This run uses the ASAP7 PDK with modified .lib files. The gates' delay, capacitance and power values were changed, so the results differ from those of the original ASAP7. The other PDK files (.lef, .gds, wire RC) are unchanged.

File: src/rtl/div_128by64_seq.sv
// div_128by64_seq: radix-2 restoring divider, 2*WIDTH-bit dividend by WIDTH-bit divisor,
// one quotient bit per clock with valid/ready handshakes on both sides.
module div_128by64_seq #(
    parameter int WIDTH = 64
) (
    input  logic               clk,
    input  logic               rst_n,
    input  logic               in_valid,
    output logic               in_ready,
    input  logic [2*WIDTH-1:0] dividend,
    input  logic [WIDTH-1:0]   divisor,
    output logic               out_valid,
    input  logic               out_ready,
    output logic [WIDTH-1:0]   quotient,
    output logic [WIDTH-1:0]   remainder,
    output logic               div_by_zero,
    output logic               overflow
);
    localparam int CW = $clog2(WIDTH);
    localparam logic [1:0] IDLE = 2'd0, CHECK = 2'd1, RUN = 2'd2, DONE = 2'd3;

    logic [1:0]       state_q, state_d;
    logic [WIDTH-1:0] d_q, d_d, r_q, r_d, q_q, q_d;
    logic [WIDTH-1:0] quo_q, quo_d, rem_q, rem_d;
    logic             dbz_q, dbz_d, ovf_q, ovf_d;
    logic [CW-1:0]    cnt_q, cnt_d;
    logic [WIDTH:0]   t;
    logic             ge;
    logic [WIDTH-1:0] r_step, q_step;

    // R < D is invariant in RUN, so the subtraction never needs the carry bit
    assign t      = {r_q, q_q[WIDTH-1]};
    assign ge     = t >= {1'b0, d_q};
    assign r_step = ge ? WIDTH'(t - {1'b0, d_q}) : t[WIDTH-1:0];
    assign q_step = {q_q[WIDTH-2:0], ge};

    always_comb begin
        state_d = state_q;
        d_d     = d_q;
        r_d     = r_q;
        q_d     = q_q;
        cnt_d   = cnt_q;
        quo_d   = quo_q;
        rem_d   = rem_q;
        dbz_d   = dbz_q;
        ovf_d   = ovf_q;
        case (state_q)
            IDLE: if (in_valid) begin
                d_d     = divisor;
                r_d     = dividend[2*WIDTH-1:WIDTH];
                q_d     = dividend[WIDTH-1:0];
                state_d = CHECK;
            end
            CHECK: begin
                if (d_q == '0 || r_q >= d_q) begin
                    dbz_d   = d_q == '0;
                    ovf_d   = d_q != '0;
                    quo_d   = '1;
                    rem_d   = q_q;
                    state_d = DONE;
                end else begin
                    cnt_d   = CW'(WIDTH - 1);
                    state_d = RUN;
                end
            end
            RUN: begin
                r_d   = r_step;
                q_d   = q_step;
                cnt_d = cnt_q - 1'b1;
                if (cnt_q == '0) begin
                    quo_d   = q_step;
                    rem_d   = r_step;
                    dbz_d   = 1'b0;
                    ovf_d   = 1'b0;
                    state_d = DONE;
                end
            end
            default: if (out_ready) state_d = IDLE;
        endcase
    end

    always_ff @(posedge clk or negedge rst_n) begin
        if (!rst_n) begin
            state_q <= IDLE;
            d_q     <= '0;
            r_q     <= '0;
            q_q     <= '0;
            cnt_q   <= '0;
            quo_q   <= '0;
            rem_q   <= '0;
            dbz_q   <= 1'b0;
            ovf_q   <= 1'b0;
        end else begin
            state_q <= state_d;
            d_q     <= d_d;
            r_q     <= r_d;
            q_q     <= q_d;
            cnt_q   <= cnt_d;
            quo_q   <= quo_d;
            rem_q   <= rem_d;
            dbz_q   <= dbz_d;
            ovf_q   <= ovf_d;
        end
    end

    assign in_ready    = state_q == IDLE;
    assign out_valid   = state_q == DONE;
    assign quotient    = quo_q;
    assign remainder   = rem_q;
    assign div_by_zero = dbz_q;
    assign overflow    = ovf_q;
endmodule

File: config.mk
export PLATFORM = asap7
export DESIGN_NAME = div_128by64_seq
export DESIGN_NICKNAME = d
export VERILOG_FILES = /design/src/rtl/div_128by64_seq.sv
export SDC_FILE = /design/constraint.sdc
export NUM_CORES = 1
export LEC_CHECK = 0
export BUFFER_PORTS_ARGS = -buffer_cell BUFx2_ASAP7_75t_R
export CAP_MARGIN = 40
export CORE_MARGIN = 2
export CORE_UTILIZATION = 60
export CORNER = TC
export CTS_BUF_LIST = BUFx4_ASAP7_75t_R BUFx8_ASAP7_75t_R BUFx16f_ASAP7_75t_R
export CTS_CLUSTER_DIAMETER = 30
export DETAILED_ROUTE_END_ITERATION = 16
export HOLD_SLACK_MARGIN = 12.0
export PLACE_DENSITY = 0.81
export SLEW_MARGIN = 25
export SYNTH_ARGS = -nofsm -noshare
export SYNTH_HDL_FRONTEND = slang
export SYNTH_SLANG_ARGS = --single-unit
export TC_NLDM_LIB_FILES = /design/modified/asap7sc7p5t_AO_RVT_TT_nldm_211120.lib /design/modified/asap7sc7p5t_INVBUF_RVT_TT_nldm_220122.lib /design/modified/asap7sc7p5t_OA_RVT_TT_nldm_211120.lib /design/modified/asap7sc7p5t_SIMPLE_RVT_TT_nldm_211120.lib /design/modified/asap7sc7p5t_SEQ_RVT_TT_nldm_220123.lib
File: constraint.sdc
# times in ps, capacitances in fF
create_clock -name clk -period 870 [get_ports clk]
set_input_delay 87 -clock clk [delete_from_list [all_inputs] [get_ports clk]]
set_output_delay 87 -clock clk [all_outputs]
set_load 2 [all_outputs]
File: asap7_excerpts/config.mk
# From asap7/config.mk (excerpt)
# A value set with ?= is a default, which the design's own settings replace.
export DONT_USE_CELLS          = *x1p*_ASAP7* *xp*_ASAP7*
export DONT_USE_CELLS          += SDF* ICG*
export IO_PLACER_H             ?= M4
export IO_PLACER_V             ?= M5
export MIN_ROUTING_LAYER       ?= M2
export MIN_CLK_ROUTING_LAYER   ?= M4
export MAX_ROUTING_LAYER       ?= M7
File: asap7_excerpts/tech.lef
# From asap7/lef/asap7_tech_1x_201209.lef (excerpt)
LAYER M1
  TYPE ROUTING ;
  DIRECTION VERTICAL ;
  PITCH 0.036 ;
  WIDTH 0.018 ;
END M1
LAYER M2
  TYPE ROUTING ;
  DIRECTION HORIZONTAL ;
  WIDTH 0.018 ;
  PITCH 0.045 0.036 ;
END M2
LAYER M3
  TYPE ROUTING ;
  DIRECTION VERTICAL ;
  PITCH 0.036 ;
  WIDTH 0.018 ;
END M3
LAYER M4
  TYPE ROUTING ;
  DIRECTION HORIZONTAL ;
  PITCH 0.048 ;
  WIDTH 0.024 ;
END M4
LAYER M5
  TYPE ROUTING ;
  DIRECTION VERTICAL ;
  PITCH 0.048 ;
  WIDTH 0.024 ;
END M5
LAYER M6
  TYPE ROUTING ;
  DIRECTION HORIZONTAL ;
  PITCH 0.064 ;
  WIDTH 0.032 ;
END M6
LAYER M7
  TYPE ROUTING ;
  DIRECTION VERTICAL ;
  PITCH 0.064 ;
  WIDTH 0.032 ;
  TYPE ROUTING ;
  DIRECTION VERTICAL ;
END M7
# From asap7/lef/asap7sc7p5t_28_R_1x_220121a.lef (excerpt)
SITE asap7sc7p5t
  CLASS CORE ;
  SIZE 0.054 BY 0.270 ;
END asap7sc7p5t
File: asap7_excerpts/setRC.tcl
# From asap7/setRC.tcl (excerpt)
# Resistance in kohm and capacitance in fF, per um of wire. Final timing uses extracted values instead.
set_layer_rc -layer M2 -resistance 4.62311E-02 -capacitance 1.84542E-01
set_layer_rc -layer M3 -resistance 3.63251E-02 -capacitance 1.53955E-01
set_layer_rc -layer M4 -resistance 2.03083E-02 -capacitance 1.89434E-01
set_layer_rc -layer M5 -resistance 1.93005E-02 -capacitance 1.71593E-01
set_layer_rc -layer M6 -resistance 1.18619E-02 -capacitance 1.76146E-01
set_layer_rc -layer M7 -resistance 1.25311E-02 -capacitance 1.47030E-01
set_wire_rc -signal -resistance 3.23151E-02 -capacitance 1.73323E-01
set_wire_rc -clock -resistance 5.13971E-02 -capacitance 1.44549E-01
File: asap7_excerpts/modified/cells.lib
/* modified .lib: these are not the original PDK's values */
/* Excerpt of the modified library that the flow read. Cells: for some kinds of gate, the type with
   the most instances after synthesis of the first run. It also covers part of the worst setup path
   after layout of the first run. Delay tables are given for some arcs of that path, cut to the rows
   and columns near its slews and loads. Where several tables fit an arc's edges, the slowest sets
   its delay; tables that set no delay on this path are left out. The other tables are samples, cut
   to their first index points. All files have the units and conditions of the first. Everything
   else is left out. */
/* /design/modified/asap7sc7p5t_AO_RVT_TT_nldm_211120.lib (modified) */
library (asap7sc7p5t_AO_RVT_TT_nldm_211120) {
  delay_model : table_lookup;
  capacitive_load_unit (1,ff);
  leakage_power_unit : "1pW";
  time_unit : "1ps";
  voltage_unit : "1V";
  input_threshold_pct_fall : 50;
  input_threshold_pct_rise : 50;
  nom_voltage : 0.7;
  output_threshold_pct_fall : 50;
  output_threshold_pct_rise : 50;
  slew_lower_threshold_pct_fall : 10;
  slew_lower_threshold_pct_rise : 10;
  slew_upper_threshold_pct_fall : 90;
  slew_upper_threshold_pct_rise : 90;
  lu_table_template (delay_template_7x7_x1) {
    variable_1 : input_net_transition;
    variable_2 : total_output_net_capacitance;
  }
  power_lut_template (power_template_7x7_x1) {
    variable_1 : input_transition_time;
    variable_2 : total_output_net_capacitance;
  }
  cell (AOI211x1_ASAP7_75t_R) {
    area : 0.17496;
    pin (Y) {
      direction : output;
      function : "(!A1 * !B * !C) + (!A2 * !B * !C)";
      timing () {
        related_pin : "B";
        timing_sense : negative_unate;
        timing_type : combinational;
        when : "(!A1 * A2 * !C)";
        cell_rise (delay_template_7x7_x1) {
          index_1 ("40, 80");
          index_2 ("1.44, 2.88, 5.76");
          values ( \
            "25.6212, 34.8361, 51.7846", \
            "31.9652, 43.0461, 61.9645" \
          );
        }
      }
    }
    pin (A1) {
      direction : input;
      capacitance : 0.88706;
    }
    pin (A2) {
      direction : input;
      capacitance : 0.977463;
    }
    pin (B) {
      direction : input;
      capacitance : 0.951126;
    }
    pin (C) {
      direction : input;
      capacitance : 1.04133;
    }
  }
  cell (AOI21x1_ASAP7_75t_R) {
    area : 0.11664;
    leakage_power () {
      value : 87.6017;
    }
    pin (Y) {
      direction : output;
      function : "(!A1 * !B) + (!A2 * !B)";
      internal_power () {
        related_pin : "B";
        when : "(!A1 * !A2)";
        rise_power (power_template_7x7_x1) {
          index_1 ("5, 10");
          index_2 ("0.36, 0.72, 1.44");
          values ( \
            "0.159804, 0.162291, 0.165325", \
            "0.156185, 0.159277, 0.162075" \
          );
        }
      }
    }
    pin (A1) {
      direction : input;
      capacitance : 1.20152;
    }
    pin (A2) {
      direction : input;
      capacitance : 1.04035;
    }
    pin (B) {
      direction : input;
      capacitance : 1.22512;
    }
  }
}
/* /design/modified/asap7sc7p5t_INVBUF_RVT_TT_nldm_220122.lib (modified) */
library (asap7sc7p5t_INVBUF_RVT_TT_nldm_211120) {
  lu_table_template (delay_template_7x7_x1) {
    variable_1 : input_net_transition;
    variable_2 : total_output_net_capacitance;
  }
  cell (BUFx2_ASAP7_75t_R) {
    area : 0.0729;
    leakage_power () {
      value : 102.319;
    }
    pin (Y) {
      direction : output;
      function : "A";
    }
    pin (A) {
      direction : input;
      capacitance : 0.544965;
    }
  }
  cell (BUFx6f_ASAP7_75t_R) {
    area : 0.1458;
    pin (Y) {
      direction : output;
      function : "A";
      timing () {
        related_pin : "A";
        timing_sense : positive_unate;
        timing_type : combinational;
        cell_rise (delay_template_7x7_x1) {
          index_1 ("160, 320");
          index_2 ("11.52, 23.04, 46.08, 92.16");
          values ( \
            "63.2095, 73.7908, 94.1714, 134.917", \
            "79.3841, 90.2938, 110.564, 151.136" \
          );
        }
      }
    }
    pin (A) {
      direction : input;
      capacitance : 1.22693;
    }
  }
  cell (INVx1_ASAP7_75t_R) {
    area : 0.04374;
    leakage_power () {
      value : 39.3923;
    }
    pin (Y) {
      direction : output;
      function : "!A";
      timing () {
        related_pin : "A";
        timing_sense : negative_unate;
        timing_type : combinational;
        cell_rise (delay_template_7x7_x1) {
          index_1 ("80, 160");
          index_2 ("2.88, 5.76");
          values ( \
            "50.3629, 70.6155", \
            "68.9793, 97.202" \
          );
        }
      }
    }
    pin (A) {
      direction : input;
      capacitance : 0.700519;
    }
  }
}
/* /design/modified/asap7sc7p5t_OA_RVT_TT_nldm_211120.lib (modified) */
library (asap7sc7p5t_OA_RVT_TT_nldm_211120) {
  lu_table_template (delay_template_7x7_x1) {
    variable_1 : input_net_transition;
    variable_2 : total_output_net_capacitance;
  }
  cell (OA211x2_ASAP7_75t_R) {
    area : 0.11664;
    leakage_power () {
      value : 152.108;
    }
    pin (Y) {
      direction : output;
      function : "(A1 * B * C) + (A2 * B * C)";
    }
    pin (A1) {
      direction : input;
      capacitance : 0.629639;
    }
    pin (A2) {
      direction : input;
      capacitance : 0.666811;
    }
    pin (B) {
      direction : input;
      capacitance : 0.508017;
    }
    pin (C) {
      direction : input;
      capacitance : 0.521746;
    }
  }
  cell (OAI21x1_ASAP7_75t_R) {
    area : 0.11664;
    pin (Y) {
      direction : output;
      function : "(!A1 * !A2) + (!B)";
      timing () {
        related_pin : "B";
        timing_sense : negative_unate;
        timing_type : combinational;
        when : "(!A1 * A2)";
        cell_fall (delay_template_7x7_x1) {
          index_1 ("40, 80, 160");
          index_2 ("0.72, 1.44");
          values ( \
            "23.009, 27.9986", \
            "29.7409, 36.4899", \
            "38.5517, 47.483" \
          );
        }
      }
    }
    pin (A1) {
      direction : input;
      capacitance : 1.435;
    }
    pin (A2) {
      direction : input;
      capacitance : 1.22872;
    }
    pin (B) {
      direction : input;
      capacitance : 1.61339;
    }
  }
}
/* /design/modified/asap7sc7p5t_SIMPLE_RVT_TT_nldm_211120.lib (modified) */
library (asap7sc7p5t_SIMPLE_RVT_TT_nldm_211120) {
  lu_table_template (delay_template_7x7_x1) {
    variable_1 : input_net_transition;
    variable_2 : total_output_net_capacitance;
  }
  power_lut_template (power_template_7x7_x1) {
    variable_1 : input_transition_time;
    variable_2 : total_output_net_capacitance;
  }
  cell (AND2x2_ASAP7_75t_R) {
    area : 0.08748;
    leakage_power () {
      value : 95.863;
    }
    pin (Y) {
      direction : output;
      function : "(A * B)";
    }
    pin (A) {
      direction : input;
      capacitance : 0.599324;
    }
    pin (B) {
      direction : input;
      capacitance : 0.652639;
    }
  }
  cell (AND4x1_ASAP7_75t_R) {
    area : 0.10206;
    pin (Y) {
      direction : output;
      function : "(A * B * C * D)";
      timing () {
        related_pin : "A";
        timing_sense : positive_unate;
        timing_type : combinational;
        cell_rise (delay_template_7x7_x1) {
          index_1 ("40, 80");
          index_2 ("1.44, 2.88, 5.76, 11.52");
          values ( \
            "46.2636, 54.4339, 68.8461, 95.9557", \
            "54.7064, 63.0603, 77.8277, 105.24" \
          );
        }
      }
    }
    pin (A) {
      direction : input;
      capacitance : 0.737329;
    }
    pin (B) {
      direction : input;
      capacitance : 0.685126;
    }
    pin (C) {
      direction : input;
      capacitance : 0.681137;
    }
    pin (D) {
      direction : input;
      capacitance : 0.704046;
    }
  }
  cell (MAJx2_ASAP7_75t_R) {
    area : 0.13122;
    leakage_power () {
      value : 129.783;
    }
    pin (Y) {
      direction : output;
      function : "(A * B) + (A * C) + (B * C)";
      timing () {
        related_pin : "A";
        timing_sense : positive_unate;
        timing_type : combinational;
        cell_rise (delay_template_7x7_x1) {
          index_1 ("5, 10, 20");
          index_2 ("1.44, 2.88");
          values ( \
            "20.4981, 24.1354", \
            "21.8934, 25.5235", \
            "24.9531, 28.569" \
          );
        }
      }
    }
    pin (A) {
      direction : input;
      capacitance : 0.555785;
    }
    pin (B) {
      direction : input;
      capacitance : 1.04877;
    }
    pin (C) {
      direction : input;
      capacitance : 0.891879;
    }
  }
  cell (NAND2x1_ASAP7_75t_R) {
    area : 0.08748;
    leakage_power () {
      value : 75.7255;
    }
    pin (Y) {
      direction : output;
      function : "(!A) + (!B)";
      timing () {
        related_pin : "A";
        timing_sense : negative_unate;
        timing_type : combinational;
        cell_rise (delay_template_7x7_x1) {
          index_1 ("5, 10");
          index_2 ("0.72, 1.44");
          values ( \
            "11.7261, 15.0757", \
            "13.6645, 17.124" \
          );
        }
      }
    }
    pin (A) {
      direction : input;
      capacitance : 1.24763;
    }
    pin (B) {
      direction : input;
      capacitance : 1.24782;
    }
  }
  cell (NOR2x1_ASAP7_75t_R) {
    area : 0.08748;
    leakage_power () {
      value : 77.9597;
    }
    pin (Y) {
      direction : output;
      function : "(!A * !B)";
      timing () {
        related_pin : "B";
        timing_sense : negative_unate;
        timing_type : combinational;
        cell_fall (delay_template_7x7_x1) {
          index_1 ("40, 80, 160");
          index_2 ("0.72, 1.44, 2.88, 5.76");
          values ( \
            "19.4034, 24.8595, 33.2795, 46.2201", \
            "25.6393, 32.9698, 44.5826, 61.8523", \
            "34.2585, 44.2613, 60.0605, 83.9349" \
          );
        }
      }
    }
    pin (A) {
      direction : input;
      capacitance : 1.26171;
    }
    pin (B) {
      direction : input;
      capacitance : 1.28165;
    }
  }
  cell (OR3x1_ASAP7_75t_R) {
    area : 0.08748;
    leakage_power () {
      value : 106.689;
    }
    pin (Y) {
      direction : output;
      function : "(A) + (B) + (C)";
      timing () {
        related_pin : "A";
        timing_sense : positive_unate;
        timing_type : combinational;
        cell_rise (delay_template_7x7_x1) {
          index_1 ("5, 10");
          index_2 ("0.72, 1.44");
          values ( \
            "12.5064, 15.3831", \
            "14.0816, 16.9528" \
          );
        }
      }
    }
    pin (A) {
      direction : input;
      capacitance : 0.544188;
    }
    pin (B) {
      direction : input;
      capacitance : 0.508817;
    }
    pin (C) {
      direction : input;
      capacitance : 0.50908;
    }
  }
  cell (TIEHIx1_ASAP7_75t_R) {
    area : 0.04374;
    leakage_power () {
      value : 0.587478;
    }
    pin (H) {
      direction : output;
      function : "1";
    }
  }
  cell (XNOR2x2_ASAP7_75t_R) {
    area : 0.16038;
    leakage_power () {
      value : 170.307;
    }
    pin (Y) {
      direction : output;
      function : "(A * B) + (!A * !B)";
      timing () {
        related_pin : "A";
        timing_sense : positive_unate;
        timing_type : combinational;
        when : "B";
        cell_rise (delay_template_7x7_x1) {
          index_1 ("5, 10");
          index_2 ("1.44, 2.88, 5.76");
          values ( \
            "22.791, 26.6373, 33.2426", \
            "23.9926, 27.8385, 34.4451" \
          );
        }
      }
      internal_power () {
        related_pin : "B";
        when : "!A";
        rise_power (power_template_7x7_x1) {
          index_1 ("5, 10, 20");
          index_2 ("1.44, 2.88");
          values ( \
            "0.328093, 0.333344", \
            "0.32544, 0.330474", \
            "0.321534, 0.326568" \
          );
        }
      }
    }
    pin (A) {
      direction : input;
      capacitance : 1.00183;
    }
    pin (B) {
      direction : input;
      capacitance : 0.968558;
    }
  }
}
/* /design/modified/asap7sc7p5t_SEQ_RVT_TT_nldm_220123.lib (modified) */
library (asap7sc7p5t_SEQ_RVT_TT_nldm_220123) {
  lu_table_template (delay_template_7x7) {
    variable_1 : input_net_transition;
    variable_2 : total_output_net_capacitance;
  }
  power_lut_template (passive_power_template_7x1) {
    variable_1 : input_transition_time;
  }
  cell (DFFASRHQNx1_ASAP7_75t_R) {
    area : 0.37908;
    leakage_power () {
      value : 230.844;
    }
    pin (QN) {
      direction : output;
      function : "IQN";
      timing () {
        related_pin : "CLK";
        timing_sense : non_unate;
        timing_type : rising_edge;
        cell_fall (delay_template_7x7) {
          index_1 ("10, 20, 40");
          index_2 ("5.76, 11.52, 23.04");
          values ( \
            "125.209, 158.071, 217.006", \
            "130.321, 163.186, 222.122", \
            "138.942, 171.83, 230.721" \
          );
        }
      }
    }
    pin (CLK) {
      direction : input;
      capacitance : 0.490673;
      internal_power () {
        when : "(!D * !RESETN * !SETN * !QN)";
        rise_power (passive_power_template_7x1) {
          index_1 ("5, 10, 20");
          values ( \
            "0.280365, 0.277313, 0.272189" \
          );
        }
      }
    }
    pin (D) {
      direction : input;
      capacitance : 0.59538;
    }
    pin (RESETN) {
      direction : input;
      capacitance : 0.784177;
    }
    pin (SETN) {
      direction : input;
      capacitance : 1.14422;
    }
    ff (IQN,IQNN) {
      clear : "!SETN";
      clocked_on : "CLK";
      next_state : "!D";
      preset : "!RESETN";
    }
  }
}
(results with the modified .lib)
Use of the excerpt's cells after synthesis of the first run
{"lib_cell": "DFFASRHQNx1", "count": 330, "total_area_um2": 125.096}
{"lib_cell": "INVx1", "count": 247, "total_area_um2": 10.804}
{"lib_cell": "AOI21x1", "count": 203, "total_area_um2": 23.678}
{"lib_cell": "NAND2x1", "count": 174, "total_area_um2": 15.222}
{"lib_cell": "AND2x2", "count": 169, "total_area_um2": 14.784}
{"lib_cell": "OA211x2", "count": 151, "total_area_um2": 17.613}
{"lib_cell": "BUFx2", "count": 135, "total_area_um2": 9.842}
{"lib_cell": "XNOR2x2", "count": 121, "total_area_um2": 19.406}
{"lib_cell": "NOR2x1", "count": 84, "total_area_um2": 7.348}
{"lib_cell": "OR3x1", "count": 41, "total_area_um2": 3.587}
{"lib_cell": "MAJx2", "count": 35, "total_area_um2": 4.593}
{"lib_cell": "AND4x1", "count": 30, "total_area_um2": 3.062}
{"lib_cell": "BUFx6f", "count": 23, "total_area_um2": 3.353}
{"lib_cell": "OAI21x1", "count": 19, "total_area_um2": 2.216}
{"lib_cell": "AOI211x1", "count": 13, "total_area_um2": 2.274}
{"lib_cell": "TIEHIx1", "count": 1, "total_area_um2": 0.044}
{"lib_cell": "types not in the excerpt (36)", "count": 884, "total_area_um2": 101.987}
{"lib_cell": "all cells", "count": 2660, "total_area_um2": 364.908}

Worst setup path after layout of the first run, arc by arc
With extracted wires. A load is pins plus wire; the timer also models wire resistance, so a delay can differ from the table's value at that load.
{"block": "layout_path_start", "path_kind": "register -> register", "launch_clock_arrival_ps": 124.0}
{"lib_cell": "DFFASRHQNx1", "arc": "CLK->QN", "edge_in_out": "rise->fall", "wire_delay_in_ps": 0.0, "input_transition_ps": 21.4, "fanout": 8, "output_load_fF": 8.88, "arc_delay_ps": 148.0}
{"lib_cell": "INVx1", "arc": "A->Y", "edge_in_out": "fall->rise", "wire_delay_in_ps": 1.6, "input_transition_ps": 122.1, "fanout": 3, "output_load_fF": 3.48, "arc_delay_ps": 65.1}
{"lib_cell": "NOR2x1", "arc": "B->Y", "edge_in_out": "rise->fall", "wire_delay_in_ps": 0.3, "input_transition_ps": 78.3, "fanout": 2, "output_load_fF": 1.81, "arc_delay_ps": 35.5}
{"lib_cell": "AOI211x1", "arc": "B->Y", "edge_in_out": "fall->rise", "wire_delay_in_ps": 0.1, "input_transition_ps": 47.1, "fanout": 2, "output_load_fF": 2.00, "arc_delay_ps": 30.4}
{"lib_cell": "AND4x1", "arc": "C->Y", "edge_in_out": "rise->rise", "wire_delay_in_ps": 0.4, "input_transition_ps": 44.3, "fanout": 2, "output_load_fF": 3.27, "arc_delay_ps": 56.7}
{"lib_cell": "AND4x1", "arc": "A->Y", "edge_in_out": "rise->rise", "wire_delay_in_ps": 0.8, "input_transition_ps": 43.9, "fanout": 3, "output_load_fF": 4.26, "arc_delay_ps": 61.6}
{"lib_cell": "AND4x1", "arc": "A->Y", "edge_in_out": "rise->rise", "wire_delay_in_ps": 1.5, "input_transition_ps": 54.8, "fanout": 1, "output_load_fF": 2.67, "arc_delay_ps": 56.1}
{"lib_cell": "OA21x2", "arc": "B->Y", "edge_in_out": "rise->rise", "wire_delay_in_ps": 0.8, "input_transition_ps": 38.1, "fanout": 1, "output_load_fF": 0.84, "arc_delay_ps": 39.4}
{"lib_cell": "OA211x2", "arc": "A1->Y", "edge_in_out": "rise->rise", "wire_delay_in_ps": 0.1, "input_transition_ps": 14.5, "fanout": 6, "output_load_fF": 5.86, "arc_delay_ps": 57.4}
{"lib_cell": "AO21x2", "arc": "B->Y", "edge_in_out": "rise->rise", "wire_delay_in_ps": 0.8, "input_transition_ps": 52.3, "fanout": 35, "output_load_fF": 35.24, "arc_delay_ps": 85.4}
{"lib_cell": "BUFx6f", "arc": "A->Y", "edge_in_out": "rise->rise", "wire_delay_in_ps": 21.4, "input_transition_ps": 188.1, "fanout": 37, "output_load_fF": 35.02, "arc_delay_ps": 84.3}
{"lib_cell": "OAI21x1", "arc": "B->Y", "edge_in_out": "rise->fall", "wire_delay_in_ps": 7.7, "input_transition_ps": 85.1, "fanout": 1, "output_load_fF": 0.80, "arc_delay_ps": 31.1}
{"lib_cell": "OA22x2", "arc": "B2->Y", "edge_in_out": "fall->fall", "wire_delay_in_ps": 0.1, "input_transition_ps": 34.3, "fanout": 1, "output_load_fF": 0.70, "arc_delay_ps": 48.0}
{"block": "layout_capture", "arrival_time_ps": 958.7, "t_required_ps": 983.7, "setup_slack_ps": 25.0}

(results with the modified .lib)
==> results of run 1 <==
## worst paths after layout
| kind | from | to | slack [ps] | depth (start not counted) |
|---|---|---|---|---|
| hold / removal | dividend[51] | q_q[51] | 16 | 4 |
| hold reg to reg | remainder[53] | remainder[53] | 84 | 1 |
| max in group asynchronous | rst_n | q_q[17] | 713 | 6 |
| setup / recovery | d_q[63] | remainder[42] | 25 | 12 |
| min in group asynchronous | rst_n | r_q[26] | 28 | 4 |
| setup reg to reg | d_q[63] | remainder[42] | 25 | 12 |
## layout make-up
| cell class | instances | area [µm²] | share of cell area |
|---|---|---|---|
| tap | 180 | 5.25 | 0.0123 |
| tie | 330 | 14.4 | 0.0337 |
| timing repair buffer | 683 | 54.4 | 0.127 |
| clock buffer | 26 | 7.10 | 0.0166 |
| multi-input combinational | 1850 | 209 | 0.488 |
| sequential | 330 | 125 | 0.292 |
| clock inverter | 10 | 0.802 | 0.00187 |
| inverter | 265 | 11.9 | 0.0278 |
## worst max-delay path, stage by stage, from the launching register on
cell and delay [ps]:
DFFASRHQNx1 148, INVx1 65, NOR2x1 36, AOI211x1 30, AND4x1 57, AND4x1 62, AND4x1 56, OA21x2 39
OA211x2 57, AO21x2 85, BUFx6f 84, OAI21x1 31, OA22x2 48
## layer usage
metal	share of wire	track usage
M2	0.29	0.328
M3	0.50	0.326
M4	0.16	0.0485
M5	0.043	0.0369
M6	0.00082	0
M7	0	0
## synth_stat cells, types with 6 or more instances
master       number  area share
BUFx4f           13      0.0042
NAND2x1         174       0.042
OA22x2           15      0.0060
OA222x2           8      0.0038
XOR2x2           19      0.0084
AO21x1          181       0.043
OA31x2           17       0.010
OA21x2          106       0.030
NOR3x1            6      0.0026
AND3x1          130       0.031
AOI22x1         110       0.044
AO22x1           39       0.014
INVx2            15      0.0024
BUFx3            38      0.0091
AOI211x1         13      0.0062
AND5x1           15      0.0048
MAJx2            35       0.013
AO32x1           23      0.0074
AND2x4            6      0.0024
XNOR2x2         121       0.053
AO221x1          46       0.018
INVx1           247       0.030
OR3x1            41      0.0098
OR2x2            36      0.0086
NAND3x1           6      0.0026
NOR2x1           84       0.020
BUFx2           135       0.027
AO31x2            7      0.0045
DFFASRHQNx1     330        0.34
OAI21x1          19      0.0061
AND4x1           30      0.0084
AND2x2          169       0.041
AOI21x1         203       0.065
OA211x2         151       0.048
AOI221x1          8      0.0045
BUFx6f           23      0.0092
## state kept, by name, summed over array words and instances, names as in the netlist
register and count:
d_q 64, q_q 64, quotient 64, r_q 64, remainder 64, cnt_q 6
state_q 2, div_by_zero 1, overflow 1
## logic make-up after synthesis
family / after synthesis / synth area share
AOI/OAI and AO/OA: 961 / 0.318
xor gates and xnor gates: 144 / 0.0634
adders and majority gates: 36 / 0.0131
buffers and inverters: 479 / 0.0848
DFF: 330 / 0.343
other: 1 / 0.000120
and+or+nand+nor: 709 / 0.178
## through the flow
| stage | instances | hold WS (ps) | instance area, µm² |
|---|---|---|---|
| after floorplan | 2989 | 54.8 | 379 |
| after global placement | 3342 | 84.4 | 395 |
| after detailed placement | 3343 | 84.8 | 396 |
| after CTS | 3650 | 12.1 | 423 |
| after global routing | 3674 | 12.3 | 428 |
| final | 3674 | 16.0 | 428 |
## layout by cell type, fill, tap and decap left out, types with 7 or more instances in the layout
cell type | synthesis | final
OA211x2 | 151 | 151
AO221x1 | 46 | 46
AO21x1 | 181 | 181
MAJx2 | 35 | 35
OA22x2 | 15 | 15
NAND2x1 | 174 | 174
BUFx3 | 38 | 46
OA31x2 | 17 | 17
DFFASRHQNx1 | 330 | 330
XNOR2x2 | 121 | 121
BUFx6f | 23 | 17
OA222x2 | 8 | 8
AOI211x1 | 13 | 13
BUFx2 | 135 | 608
TIEHIx1 | 1 | 330
OR3x1 | 41 | 41
AO22x1 | 39 | 39
AOI22x1 | 110 | 110
INVx2 | 15 | 19
INVx1 | 247 | 247
AND2x2 | 169 | 169
AO32x1 | 23 | 23
AND3x1 | 130 | 130
AOI221x1 | 8 | 8
AND5x1 | 15 | 15
XOR2x2 | 19 | 19
AO31x2 | 7 | 7
AOI21x1 | 203 | 203
AND4x1 | 30 | 30
OAI21x1 | 19 | 19
BUFx16f | 0 | 22
NOR2x1 | 84 | 84
OR2x2 | 36 | 36
OA21x2 | 106 | 106
==> metrics.txt, run 1 <==
CP max FO 37; Vias/cell 8.48; CTS tree built; CTS Buffer Depth 3; Setup crit start kind flip-flop; first-pass GRT wire length 16000 µm; number of global-route vias before repair 27380; final hold violation count 0; Cell variety after synth 52; DR DRC count 0; Slew Viols, Final 0; CTS Root Cell BUFx8; total global routing overflow 0; Critical Path RT 984 ps; H-tree depth 1; share of cells above drive strength 1 0.413; Post-Synthesis Cells 2660; Antenna diodes 0; Seq/Total Area, Yosys 0.343; synthesized area per cell 0.137 µm²; fmax 1180 MHz; die height 28.7 µm; Setup CP Type reg -> reg; WL/cell 2.98 µm; Most used DFF post-synth DFFASRHQNx1; CTS Hold Bufs 271; outcome finished, final reports clean; via count 31168; Total Negative Setup Slacks 0 ps; Util after Layout 0.716; I/O pin total 328; Worst Max-Slew Pin Slew 257 ps; final setup fails 0; min Tclk post-route 845 ps; Initial DRC Count 1015; total track usage 0.152; Routed Antenna Nets 0; Placement Rows 90; setup ws final 25.0 ps; first-pass iteration count of the detailed router 5; CTS sink count 330; Die Span X 28.7 µm; wirelength, routed 11000 µm; Final Net Count 3677; core area 597 µm²; Async S/R FF share, synth 1.00; starting density of the core 0.611; Worst EP arrival 959 ps; Final GP Congestion 0.690; clk_skew 14.1 ps; pre-CTS WS 61.3 ps; Yosys warnings 1; DP Wirelength 8240 µm; Inserted Clock Buffers 20; Netlist Area Pre-Place 365 µm²; clock-pin slew on the worst setup and hold paths 22 ps; DR WL M4 1750 µm; largest net degree at the start of global routing 98; setup bufs post-CTS 0; M2 wire length 3190 µm; RSZ-0062 raised after global routing no; crit share post-route 0.971; Yosys reg bits 330; Layout fillers 2937; Slew Limit Headroom 0.197; CP Capture Type flip-flop; full die area 821 µm²; Layout area overhead 17.2%; DR WL M3 5530 µm; HP Class in -> reg; Worst-Skew Late Latency 130 ps; Port Buf Inserts 327; Max-Cap Viols 0
Power of run 1 is left out: the tool's default activity adds up to more than one toggle a clock period on the data nets, which glitch-free logic cannot reach.
==> run 2, diff against run 1 <==
--- a/config.mk
+++ b/config.mk
@@ -5,16 +5,16 @@
 export SDC_FILE = /design/constraint.sdc
 export NUM_CORES = 1
 export LEC_CHECK = 0
-export BUFFER_PORTS_ARGS = -buffer_cell BUFx2_ASAP7_75t_R
 export CAP_MARGIN = 40
 export CORE_MARGIN = 2
-export CORE_UTILIZATION = 60
+export CORE_UTILIZATION = 62
 export CORNER = TC
 export CTS_BUF_LIST = BUFx4_ASAP7_75t_R BUFx8_ASAP7_75t_R BUFx16f_ASAP7_75t_R
 export CTS_CLUSTER_DIAMETER = 30
 export DETAILED_ROUTE_END_ITERATION = 16
+export DONT_BUFFER_PORTS = 1
 export HOLD_SLACK_MARGIN = 12.0
-export PLACE_DENSITY = 0.81
+export PLACE_DENSITY = 0.78
 export SLEW_MARGIN = 25
 export SYNTH_ARGS = -nofsm -noshare
 export SYNTH_HDL_FRONTEND = slang
(results with the modified .lib)
==> metrics.txt, run 2 (same netlist as run 1, synthesis figures left out) <==
Worst Max-Slew Pin Slew 254 ps; number of global-route vias before repair 26806; I/O pin total 328; starting density of the core 0.628; CTS Root Cell BUFx8; Inserted Clock Buffers 21; wirelength, routed 10800 µm; fmax 1250 MHz; Worst EP arrival 892 ps; Critical Path RT 960 ps; core area 581 µm²; setup bufs post-CTS 0; Placement Rows 89; Initial DRC Count 1096; CTS tree built; Port Buf Inserts 0; Slew Limit Headroom 0.207; H-tree depth 1; largest net degree at the start of global routing 151; Total Negative Setup Slacks 0 ps; crit share post-route 0.922; clk_skew 15.4 ps; Vias/cell 8.61; CTS sink count 330; total global routing overflow 0; CP Capture Type flip-flop; Inst Count DP 3015; commonest non-fill, non-tap cell in the layout BUFx2; most frequent cells in the layout 522 x BUFx2, 330 x DFFASRHQNx1, 330 x TIEHIx1, 247 x INVx1, 203 x AOI21x1; Die Span X 28.3 µm; Setup crit start kind flip-flop; Routed Antenna Nets 0; min Tclk post-route 802 ps; Setup CP Type reg -> reg; CTS Buffer Depth 3; RSZ-0062 raised after global routing no; Slew Viols, Final 0; CTS Hold Bufs 516; final non-filler cell total 3584; final hold violation count 0; clock-pin slew on the worst setup and hold paths 29 ps; first-pass GRT wire length 15700 µm; total track usage 0.154; Worst-Skew Late Latency 134 ps; Final Net Count 3589; DR DRC count 0; full die area 799 µm²; final setup fails 0; Layout fillers 2880; CP max FO 34; die height 28.3 µm; Layout area overhead 15.8%; share of cells above drive strength 1 0.398; via count 30848; Antenna diodes 0; HP Class in -> reg; WL/cell 3.01 µm; DP Wirelength 7960 µm; Final GP Congestion 0.668; Max-Cap Viols 0; outcome finished, final reports clean; first-pass iteration count of the detailed router 7
## run 2: layout make-up
class	count	area, µm²	area share
flip-flops and latches	330	125	0.296
inverters	265	11.9	0.0282
clock buffers	27	7.42	0.0176
clock inverters	10	1.05	0.00248
tie cells	330	14.4	0.0342
well taps	178	5.19	0.0123
repair buffers	594	48.6	0.115
multi-input cells	1850	209	0.494
## run 2: metal layers
layer  vias up  track usage  wire length, µm
M7           -            0                0
M6           0            0                9
M5          10       0.0396              495
M4         381       0.0465             1700
M3        3049        0.329             5450
M2       16912        0.334             3130
M1       10496            -                -
## run 2: worst max-delay path: stages, from the launching register on
cell	delay, ps
DFFASRHQNx1	130
INVx1	64
AO22x1	42
NOR2x1	20
AND4x1	33
AND4x1	37
OA211x2	69
OR5x1	54
OA211x2	68
AO21x2	76
BUFx6f	69
OA21x2	54
AOI22x1	19
## run 2: path summary, 6_finish.rpt
| kind | startpoint | endpoint | slack, ps | depth (start not counted) |
|---|---|---|---|---|
| worst max-delay path | r_q[60] | remainder[17] | 68 | 12 |
| worst min-delay path | out_ready | state_q[0] | 11 | 3 |
| worst max register to register | r_q[60] | remainder[17] | 68 | 12 |
| worst min register to register | remainder[30] | remainder[30] | 84 | 1 |
| max in group asynchronous | rst_n | d_q[14] | 685 | 5 |
| min in group asynchronous | rst_n | q_q[40] | 16 | 4 |
## run 2: stage by stage
stage,worst slack (ps),util,cell area (µm²),hold WS (ps)
2_1_floorplan,224,-,379,54.8
3_3_place_gp,101,0.639,372,66.6
3_5_place_dp,97.8,0.641,373,55.9
4_1_cts,81.0,0.720,419,12.0
5_1_grt,51.8,0.727,422,12.1
6_report,68.2,0.727,422,11.4
Power of run 2 is left out for the same reason.
==> run 3, diff against run 2 <==
--- a/config.mk
+++ b/config.mk
@@ -6,16 +6,18 @@
 export NUM_CORES = 1
 export LEC_CHECK = 0
 export CAP_MARGIN = 40
+export CELL_PAD_IN_SITES_DETAIL_PLACEMENT = 0
+export CELL_PAD_IN_SITES_GLOBAL_PLACEMENT = 2
 export CORE_MARGIN = 2
-export CORE_UTILIZATION = 62
+export CORE_UTILIZATION = 43
 export CORNER = TC
 export CTS_BUF_LIST = BUFx4_ASAP7_75t_R BUFx8_ASAP7_75t_R BUFx16f_ASAP7_75t_R
 export CTS_CLUSTER_DIAMETER = 30
 export DETAILED_ROUTE_END_ITERATION = 16
 export DONT_BUFFER_PORTS = 1
 export HOLD_SLACK_MARGIN = 12.0
-export PLACE_DENSITY = 0.78
-export SLEW_MARGIN = 25
+export PLACE_DENSITY = 0.81
+export SLEW_MARGIN = 20
 export SYNTH_ARGS = -nofsm -noshare
 export SYNTH_HDL_FRONTEND = slang
 export SYNTH_SLANG_ARGS = --single-unit
(results with the modified .lib)
==> metrics.txt, run 3 (same netlist as run 1, synthesis figures left out) <==
outcome finished, final reports clean; die height 33.1 µm; RSZ-0062 raised after global routing no; Placement Rows 107; final instance area 428 µm²; DR WL M4 1190 µm; RR Endpoint remainder[47]; total track usage 0.121; crit share post-route 0.950; Final GP Congestion 0.624; Routed Antenna Nets 0; via count 30258; Total Negative Setup Slacks 0 ps; CTS Buffer Depth 3; Initial DRC Count 779; Die Span X 33.1 µm; CP max FO 30; hold path start divisor[19]; most frequent cells in the layout 535 x BUFx2, 330 x DFFASRHQNx1, 330 x TIEHIx1, 247 x INVx1, 203 x AOI21x1; commonest non-fill, non-tap cell in the layout BUFx2; clk_skew 13.1 ps; H-tree depth 1; core area 839 µm²; M2 wire length 4210 µm; CP Capture Type flip-flop; Final Net Count 3617; clock-pin slew on the worst setup and hold paths 24 ps; Worst path slowest cell DFFASRHQNx1; Placed Area 377 µm²; DR DRC count 0; CTS Root Cell BUFx8; Port Buf Inserts 0; wirelength, routed 11600 µm; worst r2r path cells 12; first-pass GRT wire length 16700 µm; Inst Count DP 3121; Worst path top cell family by delay compound AO/OA/AOI/OAI gates; Max-Cap Viols 0; Slew Limit Headroom 0.212; Worst EP arrival 921 ps; Layout fillers 4477; worst-path cell chain INVx1 > NOR2x1 > AOI211x1 > AND4x1 > AND4x1 > OA211x2 > OR5x1 > OA211x2 > AO21x2 > BUFx6f > OA21x2 > AOI22x1; Setup crit start kind flip-flop; I/O pin total 328; min Tclk post-route 826 ps; setup bufs post-CTS 0; fmax 1210 MHz; RR Startpoint d_q[63]; hold slack final 18.6 ps; Worst-Skew Late Latency 133 ps; reg2reg setup slack 44 ps; Inserted Clock Buffers 22; CTS tree built; DP Wirelength 8900 µm; Critical Path RT 964 ps; Worst Max-Slew Pin Slew 252 ps; full die area 1100 µm²; max incr delay on CP 155 ps; Antenna diodes 0; largest net degree at the start of global routing 146; Hold EP d_q[19]; Slew Viols, Final 0; final non-filler cell total 3703; CTS Hold Bufs 534; HP Class in -> reg; total global routing overflow 0; CTS sink count 330; first-pass iteration count of the detailed router 4; WL/cell 3.14 µm; Layout area overhead 17.4%; WHS Path Cells 4; Worst Path Buf+Inv 2; Vias/cell 8.17; Setup CP Type reg -> reg; number of global-route vias before repair 26454; share of cells above drive strength 1 0.403; DR WL M3 5830 µm; final setup fails 0; final hold violation count 0; starting density of the core 0.435
run 3: cell count changes in the layout (fill, tap and decap cells not counted), moves of 2 or more:
| cell | delta |
|---|---|
| BUFx2 | +13 |
| BUFx3 | +10 |
| BUFx6f | +6 |
| BUFx8 | -5 |
| BUFx16f | +3 |
| BUFx10 | -2 |
| CKINVDCx5p33 | +2 |
| INVx2 | +2 |
| INVx3 | -2 |
| INVx5 | +2 |
run 3: layout make-up:
| cell class | count | area, µm² | share of cell area |
|---|---|---|---|
| Multi-Input combinational cell | 1850 | 209 | 0.487 |
| Clock buffer | 27 | 7.79 | 0.0182 |
| Tap cell | 268 | 7.81 | 0.0182 |
| Sequential cell | 330 | 125 | 0.292 |
| Tie cell | 330 | 14.4 | 0.0337 |
| Clock inverter | 12 | 1.43 | 0.00334 |
| Inverter | 265 | 11.9 | 0.0278 |
| Timing Repair Buffer | 621 | 51.1 | 0.119 |
run 3: worst max path at each step:
stage            start       endpoint  cells past startpoint
6_report       d_q[63]  remainder[47]                     12
2_1_floorplan  r_q[21]  remainder[53]                     13
5_1_grt        d_q[63]  remainder[47]                     12
3_3_place_gp   d_q[63]  remainder[27]                     12
3_5_place_dp   d_q[63]  remainder[27]                     12
4_1_cts        d_q[63]  remainder[42]                     12
run 3: per-stage QoR:
stage	util	setup slack, ps
after floorplan	-	224
after global placement	0.448	89.1
after detailed placement	0.449	76.3
after CTS	0.507	64.3
after global routing	0.510	40.5
final	0.510	43.8
run 3: worst reg2reg max path, stage delays in order (launching register included):
cell         delay (ps)
DFFASRHQNx1         155
INVx1                63
NOR2x1               38
AOI211x1             26
AND4x1               41
AND4x1               36
OA211x2              69
OR5x1                52
OA211x2              68
AO21x2               79
BUFx6f               90
OA21x2               54
AOI22x1              18
run 3: per-layer routing:
layer | up-vias | GRT usage | part of all wire
M1 | 10554 | - | -
M2 | 17300 | 0.277 | 0.36
M3 | 2125 | 0.255 | 0.50
M4 | 277 | 0.0303 | 0.10
M5 | 2 | 0.0257 | 0.034
M6 | 0 | 0 | 0.000086
M7 | - | 0 | 0
Power of run 3 is left out for the same reason.
